**src/rtl/irq_ctrl.sv**
```systemverilog
// Single-level interrupt controller placed in front of status_reg.
// Synchronises the external lines, latches rising edges as pending bits and
// requests entry from the control unit. On entry it saves the status word and
// masks interrupts and enters SUPERVISOR. On return it restores the saved word.
package irq_ctrl_pkg;
  typedef enum logic {
    USER       = 1'b0,
    SUPERVISOR = 1'b1
  } cpu_mode_e;

  typedef struct packed {
    logic [3:0] alu_status;
    logic       imask;
    cpu_mode_e  mode;
  } status_t;
endpackage

module irq_ctrl
  import irq_ctrl_pkg::*;
#(
  parameter int NUM_IRQ = 4,
  parameter int VW      = $clog2(NUM_IRQ)
) (
  input  logic               clk,
  input  logic               rst,
  input  logic [NUM_IRQ-1:0] irq,
  input  status_t            status_value,
  input  logic               int_ack,
  input  logic               rti,
  output logic               int_req,
  output logic [VW-1:0]      int_vector,
  output logic [NUM_IRQ-1:0] pending,
  output logic               ld,
  output status_t            status_in,
  output logic               ld_imask,
  output logic               imask_in,
  output logic               ld_mode,
  output cpu_mode_e          mode_in
);

  localparam logic [2:0] S_IDLE    = 3'd0;
  localparam logic [2:0] S_REQ     = 3'd1;
  localparam logic [2:0] S_ENTER   = 3'd2;
  localparam logic [2:0] S_HANDLER = 3'd3;
  localparam logic [2:0] S_RETURN  = 3'd4;

  logic [2:0]         state_reg;
  status_t            shadow_reg;
  logic [NUM_IRQ-1:0] sync1_reg;
  logic [NUM_IRQ-1:0] sync2_reg;
  logic [NUM_IRQ-1:0] prev_reg;
  logic [NUM_IRQ-1:0] rise;
  logic [NUM_IRQ-1:0] clr_mask;
  logic [VW-1:0]      prio_idx;

  // Two-flop synchroniser plus previous-value flop for edge detection.
  // prev resets to 0 so a line already high at reset release counts as an edge.
  always_ff @(posedge clk or negedge rst) begin
    if (!rst) begin
      sync1_reg <= '0;
      sync2_reg <= '0;
      prev_reg  <= '0;
    end else begin
      sync1_reg <= irq;
      sync2_reg <= sync1_reg;
      prev_reg  <= sync2_reg;
    end
  end

  genvar gi;
  generate
    for (gi = 0; gi < NUM_IRQ; gi++) begin : g_rise
      assign rise[gi] = sync2_reg[gi] & ~prev_reg[gi];
    end
  endgenerate

  // Lowest-index pending line wins: scan from the top so the last hit is lowest.
  always_comb begin
    prio_idx = '0;
    for (int i = NUM_IRQ - 1; i >= 0; i--) begin
      if (pending[i]) prio_idx = VW'(i);
    end
  end

  // The acknowledged line is cleared only in the accepting cycle.
  always_comb begin
    clr_mask = '0;
    if (state_reg == S_REQ && int_ack) clr_mask[int_vector] = 1'b1;
  end

  // Pending bits accumulate in every state; a fresh edge beats a clear.
  always_ff @(posedge clk or negedge rst) begin
    if (!rst) pending <= '0;
    else      pending <= (pending & ~clr_mask) | rise;
  end

  // Sequencer: request, entry strobes, handler wait, restore strobe.
  // All load strobes default low so each lasts exactly one cycle.
  always_ff @(posedge clk or negedge rst) begin
    if (!rst) begin
      state_reg  <= S_IDLE;
      shadow_reg <= '0;
      int_req    <= 1'b0;
      int_vector <= '0;
      ld         <= 1'b0;
      status_in  <= '0;
      ld_imask   <= 1'b0;
      imask_in   <= 1'b0;
      ld_mode    <= 1'b0;
      mode_in    <= USER;
    end else begin
      ld        <= 1'b0;
      status_in <= '0;
      ld_imask  <= 1'b0;
      imask_in  <= 1'b0;
      ld_mode   <= 1'b0;
      mode_in   <= USER;
      case (state_reg)
        S_IDLE: begin
          if (|pending && !status_value.imask) begin
            state_reg  <= S_REQ;
            int_req    <= 1'b1;
            int_vector <= prio_idx;
          end
        end
        S_REQ: begin
          // Ack takes precedence over a simultaneous mask.
          if (int_ack) begin
            state_reg  <= S_ENTER;
            shadow_reg <= status_value;
            int_req    <= 1'b0;
            ld_imask   <= 1'b1;
            imask_in   <= 1'b1;
            ld_mode    <= 1'b1;
            mode_in    <= SUPERVISOR;
          end else if (status_value.imask) begin
            state_reg <= S_IDLE;
            int_req   <= 1'b0;
          end
        end
        S_ENTER: begin
          state_reg <= S_HANDLER;
        end
        S_HANDLER: begin
          if (rti) begin
            state_reg <= S_RETURN;
            ld        <= 1'b1;
            status_in <= shadow_reg;
          end
        end
        S_RETURN: begin
          state_reg <= S_IDLE;
        end
        default: begin
          state_reg <= S_IDLE;
          int_req   <= 1'b0;
        end
      endcase
    end
  end

endmodule

```
**config.mk**
```make
export PLATFORM = asap7
export DESIGN_NAME = irq_ctrl
export DESIGN_NICKNAME = d
export VERILOG_FILES = /design/src/rtl/irq_ctrl.sv
export SDC_FILE = /design/constraint.sdc
export NUM_CORES = 1
export LEC_CHECK = 0
export ABC_CLOCK_PERIOD_IN_PS = 510
export BUFFER_PORTS_ARGS = -buffer_cell BUFx4_ASAP7_75t_R
export CORE_MARGIN = 0.5
export CORE_UTILIZATION = 53
export CORNER = TC
export DETAILED_ROUTE_END_ITERATION = 10
export HOLD_SLACK_MARGIN = 12.0
export PLACE_DENSITY = 0.85
export REMOVE_ABC_BUFFERS = 1
export SLEW_MARGIN = 20
export SYNTH_ARGS = -nofsm -noshare
export SYNTH_HDL_FRONTEND = slang
export SYNTH_SLANG_ARGS = --single-unit
```
**constraint.sdc**
```tcl
# times in ps, capacitances in fF
create_clock -name clk -period 510 [get_ports clk]
set_input_delay 76.5 -clock clk [delete_from_list [all_inputs] [get_ports clk]]
set_output_delay 76.5 -clock clk [all_outputs]
set_load 2 [all_outputs]
```
Word-level counts from Yosys, hierarchy flattened
Cells that the tools add are included.
W data, S select, Z words.
{"block": "word_totals", "regBits": 36, "output_inout_bits": 18, "word_cells": 69}
{"block": "op_classes", "magnitude_cmp": 2, "n_eq_ne": 7, "muxes": 22, "n_bitwise": 12, "reduce_logical": 11}
{"operator": "$mux W3", "count": 4}
{"operator": "$mux W6", "count": 2}
{"operator": "$pmux W3 S4", "count": 1}
{"operator": "$mux W1", "count": 8}
{"operator": "$mux W2", "count": 4}
{"operator": "$eq A3 B2 Y1 const B", "count": 2}
{"operator": "$reduce_and A3 Y1", "count": 2}
{"operator": "$not A1 Y1", "count": 5}
{"operator": "$and A1 B1 Y1", "count": 4}
{"operator": "$and A4 B4 Y4", "count": 1}
{"operator": "$mux W4", "count": 1}
{"operator": "$ne A2 B2 Y1 const B", "count": 2}
{"operator": "$not A4 Y4", "count": 1}
{"operator": "$or A4 B4 Y4", "count": 1}
{"operator": "$reduce_and A2 Y1", "count": 2}
{"operator": "$reduce_or A4 Y1", "count": 1}
{"operator": "$eq A3 B1 Y1 const B", "count": 1}
{"operator": "$eq A3 B3 Y1 const B", "count": 1}
{"operator": "$logic_and A1 B1 Y1", "count": 3}
{"operator": "$logic_not A3 Y1", "count": 1}
{"operator": "$lt A2 B3 Y1 const B", "count": 1}
{"operator": "$ne A3 B3 Y1 const B", "count": 1}
{"operator": "$pmux W1 S3", "count": 1}
{"operator": "$reduce_or A3 Y1", "count": 1}
{"operator": "3 further kinds", "count": 3}

Longest topological paths before layout
Gate-level depths: netlist of the first run.
{"block": "depth", "ltp_word": 8, "depth_mapped": 5, "depth_no_buf": 4}

Worst setup path before layout of the first run
No wires, ideal clock.
{"block": "synth_timing", "path_type": "register -> register", "startpoint": "register state_reg[0]", "endpoint": "register int_vector[0]", "setup_time_ps": 19.0, "arrival_ps": 175.9, "t_required_ps": 491.0, "path_slack_ps": 315.1, "stages_incl_launch_ff": 5, "period_less_slack_ps": 194.9, "path_cell_list": "DFFASRHQNx1 > BUFx6f > NAND3x1 > OA31x2 > AO31x2"}
{"block": "synth_via", "elab_chain_len": 2}
{"element": "start: declaration", "line_no": "47", "text": "logic [2:0] state_reg;"}
{"element": "start signal: assignment", "line_no": "101", "text": "state_reg <= S_IDLE;"}
{"element": "start signal: assignment", "line_no": "121", "text": "state_reg <= S_REQ;"}
{"element": "start signal: assignment", "line_no": "129", "text": "state_reg <= S_ENTER;"}
{"element": "$logic_not A3 Y1", "line_no": "118", "text": "case (state_reg)"}
{"element": "$reduce_and A2 Y1 (no line)"}
{"element": "end signal: assignment", "line_no": "123", "text": "int_vector <= prio_idx;"}
{"element": "end: declaration", "line_no": "31", "text": "output logic [VW-1:0] int_vector,"}
No other way between the ends.
A chain may end at the register's enable or synchronous reset.

Final worst setup path of the first run
{"block": "layout_timing", "startpoint": "register pending[0]", "endpoint": "output pending[0]"}
{"element": "start: declaration", "line_no": "32", "text": "output logic [NUM_IRQ-1:0] pending,"}
{"element": "start signal: assignment", "line_no": "94", "text": "else pending <= (pending & ~clr_mask) | rise;"}
No word-level cell between the ends.

==> impl_metrics.yaml, run 1 <==
drt:
  avgViaCountPerCell: 5.59
  m4WireLength_um: 29
  wirelength_m2_um: 111
  m3_wirelength_um: 188
  routedWlPerCell_um: 1.39
  firstDrtPassIters: 3
  route.detailed.drc: 0
  totalWireLength_um: 340
  route.vias.total: 1364
  dr.first_iter.drc_count: 74
  drt.antenna.violating_nets: 0
worst_setup_path:
  critical_path.slowest_cell: "DFFASRHQNx1"
  critical_path_required_ps: 434
  criticalPathCategory: "reg -> out"
  regToRegEndpoint: "int_vector[0]"
  source_of_the_worst_register_to_register_timing_path: "state_reg[0]"
  path_max_fanout: 4
  worstPathArrival_ps: 182
  end_kind: "primary output"
  r2r_cell_count: 3
  worstPathCellList: "INVx1 -> BUFx4"
  critical_path.max_stage_delay_ps: 79
  cp-start-kind: "flop"
  reg2reg_slack_ps: 283
sta:
  worst_pin_slew_ps: 98.2
  finalSetupTns_ps: 0
  hold_slack_ps: 26.3
  max_freq_mhz: 3860
  layout_setup_ws_ps: 251
  setup_repair_after_global_routing_missed_its_margin: "no"
  report.final.hold_viol_count: 0
  finalClockSkew_ps: 5.61
  timing_max_transition_violations_final: 0
  timing.final.crit_period_ps: 259
  relSlewSlack_pct: 69.3
  setup_viol: 0
  finalCritPeriodShare_pct: 50.8
logic_synthesis:
  synth_top_area_share_pct: 62.9
  yosys-top-cells-count: "36 x DFFASRHQNx1, 36 x INVx1, 7 x NOR2x1"
  yosysWarningCount: 1
  dominantRegCellSynth: "DFFASRHQNx1"
  synth_area_leaders: "DFFASRHQNx1 63%, INVx1 7.3%, NOR2x1 2.8%"
  synth_cell_types: 26
  postSynthCellCount: 132
  netlist_area_um2: 21.7
  yosys_register_bits: 36
  async_flop_share_pct: 100
  synth_sequential_area_ratio_pct: 62.9
  postSynthAreaPerCell_um2: 0.164
  yosysTopAreaCell: "DFFASRHQNx1"
die:
  die_area_um2: 54.7
  floorplan.die.width_um: 7.40
  floorplan.initialDensity_pct: 55.3
  rows: 23
  fp.dieH_um: 7.40
  design.portCount: 32
  placeableCoreArea_um2: 39.2
clock_tree:
  max_clock_buf_depth: 2
  cts_tree: "built"
  clkTransAtPathRegs_ps: 36
  clock_tree.htree_level_count: 2
  clkSinkCount: 36
  cts_buf_count: 5
  clk_root_buffer_cell: "BUFx2"
  clock_latency_of_the_later_clocked_register_in_the_worst_skew_pair_ps: 53
  cts.repair_timing.setup_buffer_count: 0
  post_cts_hold_fix_bufs: 0
  cts_resized: 0
pwr:
  power_density_nw_per_um2: 10100
  overall_power_uw: 280
  cellLeakagePower_uw: 0.0181
  ir_drop_v: 0.00315
finish:
  syn2layout_area_growth_pct: 28.1
  drive_above_1_share_pct: 28.8
  layout.nets: 211
  antenna_cells: 0
  stdcell_area_um2: 27.8
hold_path:
  hold_start: "irq[3]"
  hold_end: "sync1_reg[3]"
  whs_path_depth: 1
  worst_hold_path_type: "in -> reg"
outcome:
  status: "finished clean"
run:
  max_cap_violations: 0
global_route:
  grtUsagem3_pct: 19.5
  grt.m4_usage_pct: 3.47
  busiest_layer: "M3"
  grt.total_usage_pct: 9.00
  first_global_vias: 1341
  grt_pass1_wl_um: 571
  grt_start_max_net_pins: 37
  global_route_overflow: 0
  grtUsagem2_pct: 17.8
placed_design:
  post_dp_cell_area_um2: 26.9
  io_buffer_count: 31
  place_hpwl_um: 266
  pre_cts_slack_ps: 284
  finalWeightedCongestion: 0.500
[layer usage]
metal / vias to the layer above / part of all wire, %
M1: 506 / -
M2: 754 / 33
M3: 84 / 55
M4: 20 / 8.5
M5: 0 / 3.5
M6: 0 / 0
M7: - / 0
[final cells by class]
| class | count | area, µm² |
|---|---|---|
| Tap cell | 46 | 1.34 |
| Multi-Input combinational cell | 50 | 5.51 |
| Timing Repair Buffer | 31 | 3.16 |
| Fill cell | 189 | 11.5 |
| Clock buffer | 7 | 0.773 |
| Clock inverter | 1 | 0.102 |
| Inverter | 37 | 1.66 |
| Tie cell | 36 | 1.57 |
| Sequential cell | 36 | 13.6 |
[cells in the final DEF (no fill, tap or decap), drive strengths merged, types with 5 or more instances in the layout]
cell type,instances
DFFASRHQN,36
INV,38
BUF,38
OR3,5
AO21,5
NOR2,7
TIEHI,36
AND4,5
[how the worst max path moves through the flow]
stage,from,end,slack [ps],cells after the start
global placement,int_ack,shadow_reg[0],287,5
finish,pending[0],pending[0],251,2
global route,int_vector[1],int_vector[1],241,2
floorplan,state_reg[0],int_vector[0],303,3
CTS,int_vector[1],int_vector[1],250,2
detailed placement,int_ack,shadow_reg[2],284,5
[kinds of logic after synthesis]
family	count (synthesis)	share of synthesized area, %
AO/OA/AOI/OAI	17	9.68
flip-flops	36	62.9
other	1	0.202
AND/OR/NAND/NOR	33	15.7
buffers and inverters	45	11.4
[power breakdown]
| group | switching [µW] | internal, µW |
|---|---|---|
| Sequential | 21.2 | 101 |
| Combinational | 48.7 | 52.3 |
| Clock | 28.8 | 27.6 |
| Total | 98.7 | 181 |
[critical path, delay by kind of cell (launching register included)]
kind / cells / cell delay (ps)
buf+inv: 2 / 49
flops: 1 / 79
[per-stage QoR]
step | utilization, % | std cells
4_1_cts | 70.8 | 244
6_report | 70.8 | 244
2_1_floorplan | - | 159
3_5_place_dp | 68.6 | 236
5_1_grt | 70.8 | 244
3_3_place_gp | 68.6 | 236
No activity file was read; power rests on OpenSTA's default activity.
==> run 2: changes to the inputs <==
--- a/config.mk
+++ b/config.mk
@@ -5,14 +5,14 @@
 export SDC_FILE = /design/constraint.sdc
 export NUM_CORES = 1
 export LEC_CHECK = 0
-export ABC_CLOCK_PERIOD_IN_PS = 510
+export ABC_CLOCK_PERIOD_IN_PS = 230
 export BUFFER_PORTS_ARGS = -buffer_cell BUFx4_ASAP7_75t_R
 export CORE_MARGIN = 0.5
-export CORE_UTILIZATION = 53
+export CORE_UTILIZATION = 49
 export CORNER = TC
 export DETAILED_ROUTE_END_ITERATION = 10
 export HOLD_SLACK_MARGIN = 12.0
-export PLACE_DENSITY = 0.85
+export PLACE_DENSITY = 0.83
 export REMOVE_ABC_BUFFERS = 1
 export SLEW_MARGIN = 20
 export SYNTH_ARGS = -nofsm -noshare
==> constraint.sdc (replaced) <==
# times in ps, capacitances in fF
create_clock -name clk -period 230 [get_ports clk]
set_input_delay 34.5 -clock clk [delete_from_list [all_inputs] [get_ports clk]]
set_output_delay 34.5 -clock clk [all_outputs]
set_load 2 [all_outputs]
==> run 2 against run 1 <==
Global-route usage is 1.4 points lower; combinational power is 130% higher; worst hold slack worse by 11 ps.
==> impl_metrics.yaml, run 2 (same netlist as run 1, synthesis figures left out) <==
outcome:
  status: "finished clean"
global_route:
  grt_pass1_wl_um: 539
  global_route_overflow: 0
  first_global_vias: 1276
  grt_start_max_net_pins: 37
  grt.total_usage_pct: 7.58
worst_setup_path:
  reg2reg_slack_ps: 10
  worstPathCellList: "NAND2x2 -> OR3x2 -> INVx4 -> OA21x2"
  path_max_fanout: 9
  worstPathArrival_ps: 257
  largest_delay_share_family_worst_path: "flip-flops"
  critical_path_required_ps: 267
  critical_path.slowest_cell: "DFFASRHQNx1"
  end_kind: "flop"
  worst-path-buf-inv: 1
  criticalPathCategory: "reg -> reg"
  cp-start-kind: "flop"
  critical_path.max_stage_delay_ps: 92
finish:
  layout.nets: 225
  antenna_cells: 0
  stdcell_area_um2: 28.7
  most-common-layout-cells: "36 x INVx1, 36 x DFFASRHQNx1, 36 x TIEHIx1"
  n_fill_cell: 215
  syn2layout_area_growth_pct: 32.5
  drive_above_1_share_pct: 33.5
drt:
  m3_wirelength_um: 167
  routedWlPerCell_um: 1.25
  wirelength_m2_um: 113
  drt.antenna.violating_nets: 0
  avgViaCountPerCell: 5.23
  m4WireLength_um: 25
  totalWireLength_um: 326
  route.top_layer_used: "M5"
  route.vias.total: 1361
  firstDrtPassIters: 2
  dr.first_iter.drc_count: 16
  route.detailed.drc: 0
pwr:
  ir_drop_v: 0.00423
  power_density_nw_per_um2: 21200
  cellLeakagePower_uw: 0.0188
placed_design:
  io_buffer_count: 31
  place_hpwl_um: 238
  finalWeightedCongestion: 0.495
  post_dp_cell_area_um2: 27.0
clock_tree:
  clkSinkCount: 36
  cts_buf_count: 5
  cts_tree: "built"
  clock_tree.htree_level_count: 2
  clkTransAtPathRegs_ps: 36
  max_clock_buf_depth: 2
  clock_latency_of_the_later_clocked_register_in_the_worst_skew_pair_ps: 54
  clk_root_buffer_cell: "BUFx2"
hold_path:
  worst_hold_path_type: "in -> reg"
sta:
  timing.final.crit_period_ps: 220
  finalClockSkew_ps: 5.26
  report.final.hold_viol_count: 0
  finalCritPeriodShare_pct: 95.6
  relSlewSlack_pct: 50.3
  timing_max_transition_violations_final: 0
  max_freq_mhz: 4550
  worst_pin_slew_ps: 159
  finalSetupTns_ps: 0
  setup_viol: 0
  setup_repair_after_global_routing_missed_its_margin: "no"
die:
  rows: 24
  floorplan.initialDensity_pct: 50.8
  die_area_um2: 58.5
  fp.dieH_um: 7.65
  design.portCount: 32
  floorplan.die.width_um: 7.65
  placeableCoreArea_um2: 42.7
run:
  max_cap_violations: 0
-- run 2: changes by cell type in the layout (fill, tap and decap cells not counted) --
| cell | previous run | this run |
|---|---|---|
| BUFx10 | 2 | 1 |
| BUFx2 | 5 | 18 |
| INVx3 | 0 | 1 |
| BUFx3 | 0 | 1 |
| INVx4 | 1 | 2 |
| INVx5 | 1 | 0 |
-- run 2: repair_timing --
action	4_1_cts	5_1_grt
hold buffers	11	2
setup buffers	0	0
gates resized for setup	0	0
endpoints found under the hold margin	41	2
-- run 2: cell type report --
class | count | area (µm²) | share of cell area [%]
clock buffer | 6 | 0.569 | 1.98
clock inverter | 2 | 0.160 | 0.558
inverter | 37 | 1.66 | 5.79
multi-input combinational | 50 | 5.51 | 19.2
sequential | 36 | 13.6 | 47.5
tap | 48 | 1.40 | 4.87
tie | 36 | 1.57 | 5.48
timing repair buffer | 45 | 4.20 | 14.6
-- run 2: final timing paths --
kind,start,to,cells past startpoint
worst max register to register,state_reg[1],shadow_reg[2],4
max in group asynchronous,rst,status_in[4],3
worst min register to register,sync1_reg[2],sync2_reg[2],1
worst max-delay path,state_reg[1],shadow_reg[2],4
min in group asynchronous,rst,sync1_reg[1],3
worst min-delay path,status_value[5],shadow_reg[5],3
-- run 2: report_power, final --
part | leakage [µW] | total [µW] | switching, µW | internal [µW]
sequential | 0.00623 | 267 | 42.2 | 225
combinational | 0.0118 | 232 | 110 | 122
clock | 0.000827 | 109 | 64.7 | 44.2
-- run 2: worst reg2reg max path, delay by kind of cell (launching register included) --
kind	cells	stage delay, ps
AO/OA/AOI/OAI	1	21
flip-flops	1	92
AND/OR/NAND/NOR	2	78
buffers and inverters	1	12
-- run 2: per-layer routing --
layer  up-vias  global-route usage, %
M5           0                   4.08
M2         736                   15.5
M6           0                      0
M4          27                   3.17
M1         534                      -
M7           -                      0
M3          64                   14.6
-- run 2: per-stage QoR --
step	worst slack [ps]	instances	util, %	total power [µW]	hold slack [ps]
global placement	23.9	239	63.4	497	46.8
global route	3.67	260	67.3	629	12.1
floorplan	23.0	159	-	422	13.3
CTS	10.5	258	66.9	609	14.9
finish	10.1	260	67.3	608	15.5
detailed placement	18.2	239	63.4	502	47.0
==> run 3: changes to the inputs <==
--- a/config.mk
+++ b/config.mk
@@ -10,9 +10,10 @@
 export CORE_MARGIN = 0.5
 export CORE_UTILIZATION = 49
 export CORNER = TC
+export CTS_CLUSTER_SIZE = 16
 export DETAILED_ROUTE_END_ITERATION = 10
 export HOLD_SLACK_MARGIN = 12.0
-export PLACE_DENSITY = 0.83
+export PLACE_DENSITY_LB_ADDON = 0.05
 export REMOVE_ABC_BUFFERS = 1
 export SLEW_MARGIN = 20
 export SYNTH_ARGS = -nofsm -noshare
==> constraint.sdc (replaced) <==
# times in ps, capacitances in fF
create_clock -name clk -period 230 [get_ports clk]
set_input_delay 34.5 -clock clk [delete_from_list [all_inputs] [get_ports clk]]
set_output_delay 34.5 -clock clk [all_outputs]
set_load 1 [all_outputs]
==> run 3 against run 2 <==
Clock power decreased by 8%; critical path depth stayed put; register-to-register slack better by 2 ps; first-iteration DRC count grew to 4.9 times the previous value; final cell count is 0.38% lower; design area decreased by 0.30%; via count hardly changed; largest power group unchanged; highest routed layer unchanged.
==> impl_metrics.yaml, run 3 (same netlist as run 1, synthesis figures left out) <==
die:
  rows: 24
  fp.dieH_um: 7.65
  floorplan.die.width_um: 7.65
  floorplan.initialDensity_pct: 50.8
  placeableCoreArea_um2: 42.7
  design.portCount: 32
  die_area_um2: 58.5
clock_tree:
  max_clock_buf_depth: 2
  cts_buf_count: 5
  clock_latency_of_the_later_clocked_register_in_the_worst_skew_pair_ps: 51
  clkSinkCount: 36
  clkTransAtPathRegs_ps: 30
  clock_tree.htree_level_count: 2
  clk_root_buffer_cell: "BUFx2"
  cts_tree: "built"
  cts_resized: 0
sta:
  finalClockSkew_ps: 5.01
  report.final.hold_viol_count: 0
  setup_viol: 0
  finalSetupTns_ps: 0
  relSlewSlack_pct: 55.4
  setup_repair_after_global_routing_missed_its_margin: "no"
  timing_max_transition_violations_final: 0
  max_freq_mhz: 4590
  worst_pin_slew_ps: 143
  finalCritPeriodShare_pct: 94.8
  timing.final.crit_period_ps: 218
outcome:
  status: "finished clean"
global_route:
  grt_pass1_wl_um: 576
  grt.total_usage_pct: 8.11
  first_global_vias: 1329
  grt_start_max_net_pins: 34
  global_route_overflow: 0
drt:
  routedWlPerCell_um: 1.29
  drt.antenna.violating_nets: 0
  m4WireLength_um: 41
  m3_wirelength_um: 164
  wirelength_m2_um: 117
  avgViaCountPerCell: 5.25
  totalWireLength_um: 333
  route.detailed.drc: 0
  dr.first_iter.drc_count: 79
  firstDrtPassIters: 2
  route.vias.total: 1360
placed_design:
  io_buffer_count: 31
  post_dp_cell_area_um2: 27.0
  place_hpwl_um: 247
  finalWeightedCongestion: 0.486
worst_setup_path:
  path_max_fanout: 9
  timing.critical_path.from: "state_reg[1]"
  end_kind: "flop"
  critical_path_required_ps: 264
  worstPathArrival_ps: 252
  criticalPathCategory: "reg -> reg"
  regToRegEndpoint: "shadow_reg[2]"
  cp-start-kind: "flop"
  source_of_the_worst_register_to_register_timing_path: "state_reg[1]"
  r2r_cell_count: 4
  reg2reg_slack_ps: 12
  cp-endpoint: "shadow_reg[2]"
finish:
  antenna_cells: 0
  drive_above_1_share_pct: 33.2
  n_fill_cell: 232
  final_util_pct: 67.1
  layout.nets: 225
  stdcell_area_um2: 28.6
  syn2layout_area_growth_pct: 32.1
  most-common-layout-cells: "36 x INVx1, 36 x DFFASRHQNx1, 36 x TIEHIx1"
hold_path:
  worst_hold_path_type: "in -> reg"
run:
  max_cap_violations: 0
pwr:
  cellLeakagePower_uw: 0.0187
  power_density_nw_per_um2: 20600
  ir_drop_v: 0.00364
run 3: cell count changes in the layout (fill, tap and decap cells not counted), sizes merged:
cell	delta
INV	-2
BUF	+1
run 3: through the flow:
stage,instances,power (µW),hold WS [ps],setup WS [ps]
after floorplan,159,411,13.3,23.0
after global placement,239,488,46.6,23.4
after detailed placement,239,492,47.1,19.2
after CTS,259,593,19.1,11.9
after global routing,259,613,16.1,4.09
final,259,590,21.5,12.0
run 3: where the power goes:
group | switching (µW) | internal [µW]
Clock | 55.5 | 44.6
Sequential | 41.8 | 225
Combinational | 101 | 122
run 3: how the worst min path moves through the flow:
stage	start	endpoint	slack, ps	cells past startpoint
5_1_grt	irq[2]	sync1_reg[2]	16	3
3_5_place_dp	irq[3]	sync1_reg[3]	47	1
3_3_place_gp	sync1_reg[2]	sync2_reg[2]	47	1
6_report	irq[1]	sync1_reg[1]	22	3
2_1_floorplan	rst	int_req	13	0
4_1_cts	irq[2]	sync1_reg[2]	19	3
run 3: per-layer routing:
metal	vias to the layer above	share of wire [%]	track usage, %
M1	533	-	-
M2	721	35	18.0
M3	90	49	15.4
M4	16	12	3.60
M5	0	3.0	3.02
M6	0	0	0
M7	-	0	0
run 3: repair_timing:
item | 4_1_cts | 5_1_grt
setup buffers | 0 | 0
hold buffers | 13 | 0
endpoints found under the hold margin | 41 | 0
run 3: final cells by class:
class | instances | area (µm²) | share of cell area [%]
clock buffers | 7 | 0.642 | 2.24
inverters | 37 | 1.66 | 5.80
multi-input cells | 50 | 5.51 | 19.2
flip-flops and latches | 36 | 13.6 | 47.7
well taps | 48 | 1.40 | 4.89
tie cells | 36 | 1.57 | 5.50
repair buffers | 45 | 4.20 | 14.7
run 3: worst max-delay path, cell delays in order, from the launching register on:
cell	delay, ps
DFFASRHQNx1	90
NAND2x2	29
OR3x2	49
INVx4	12
OA21x2	21
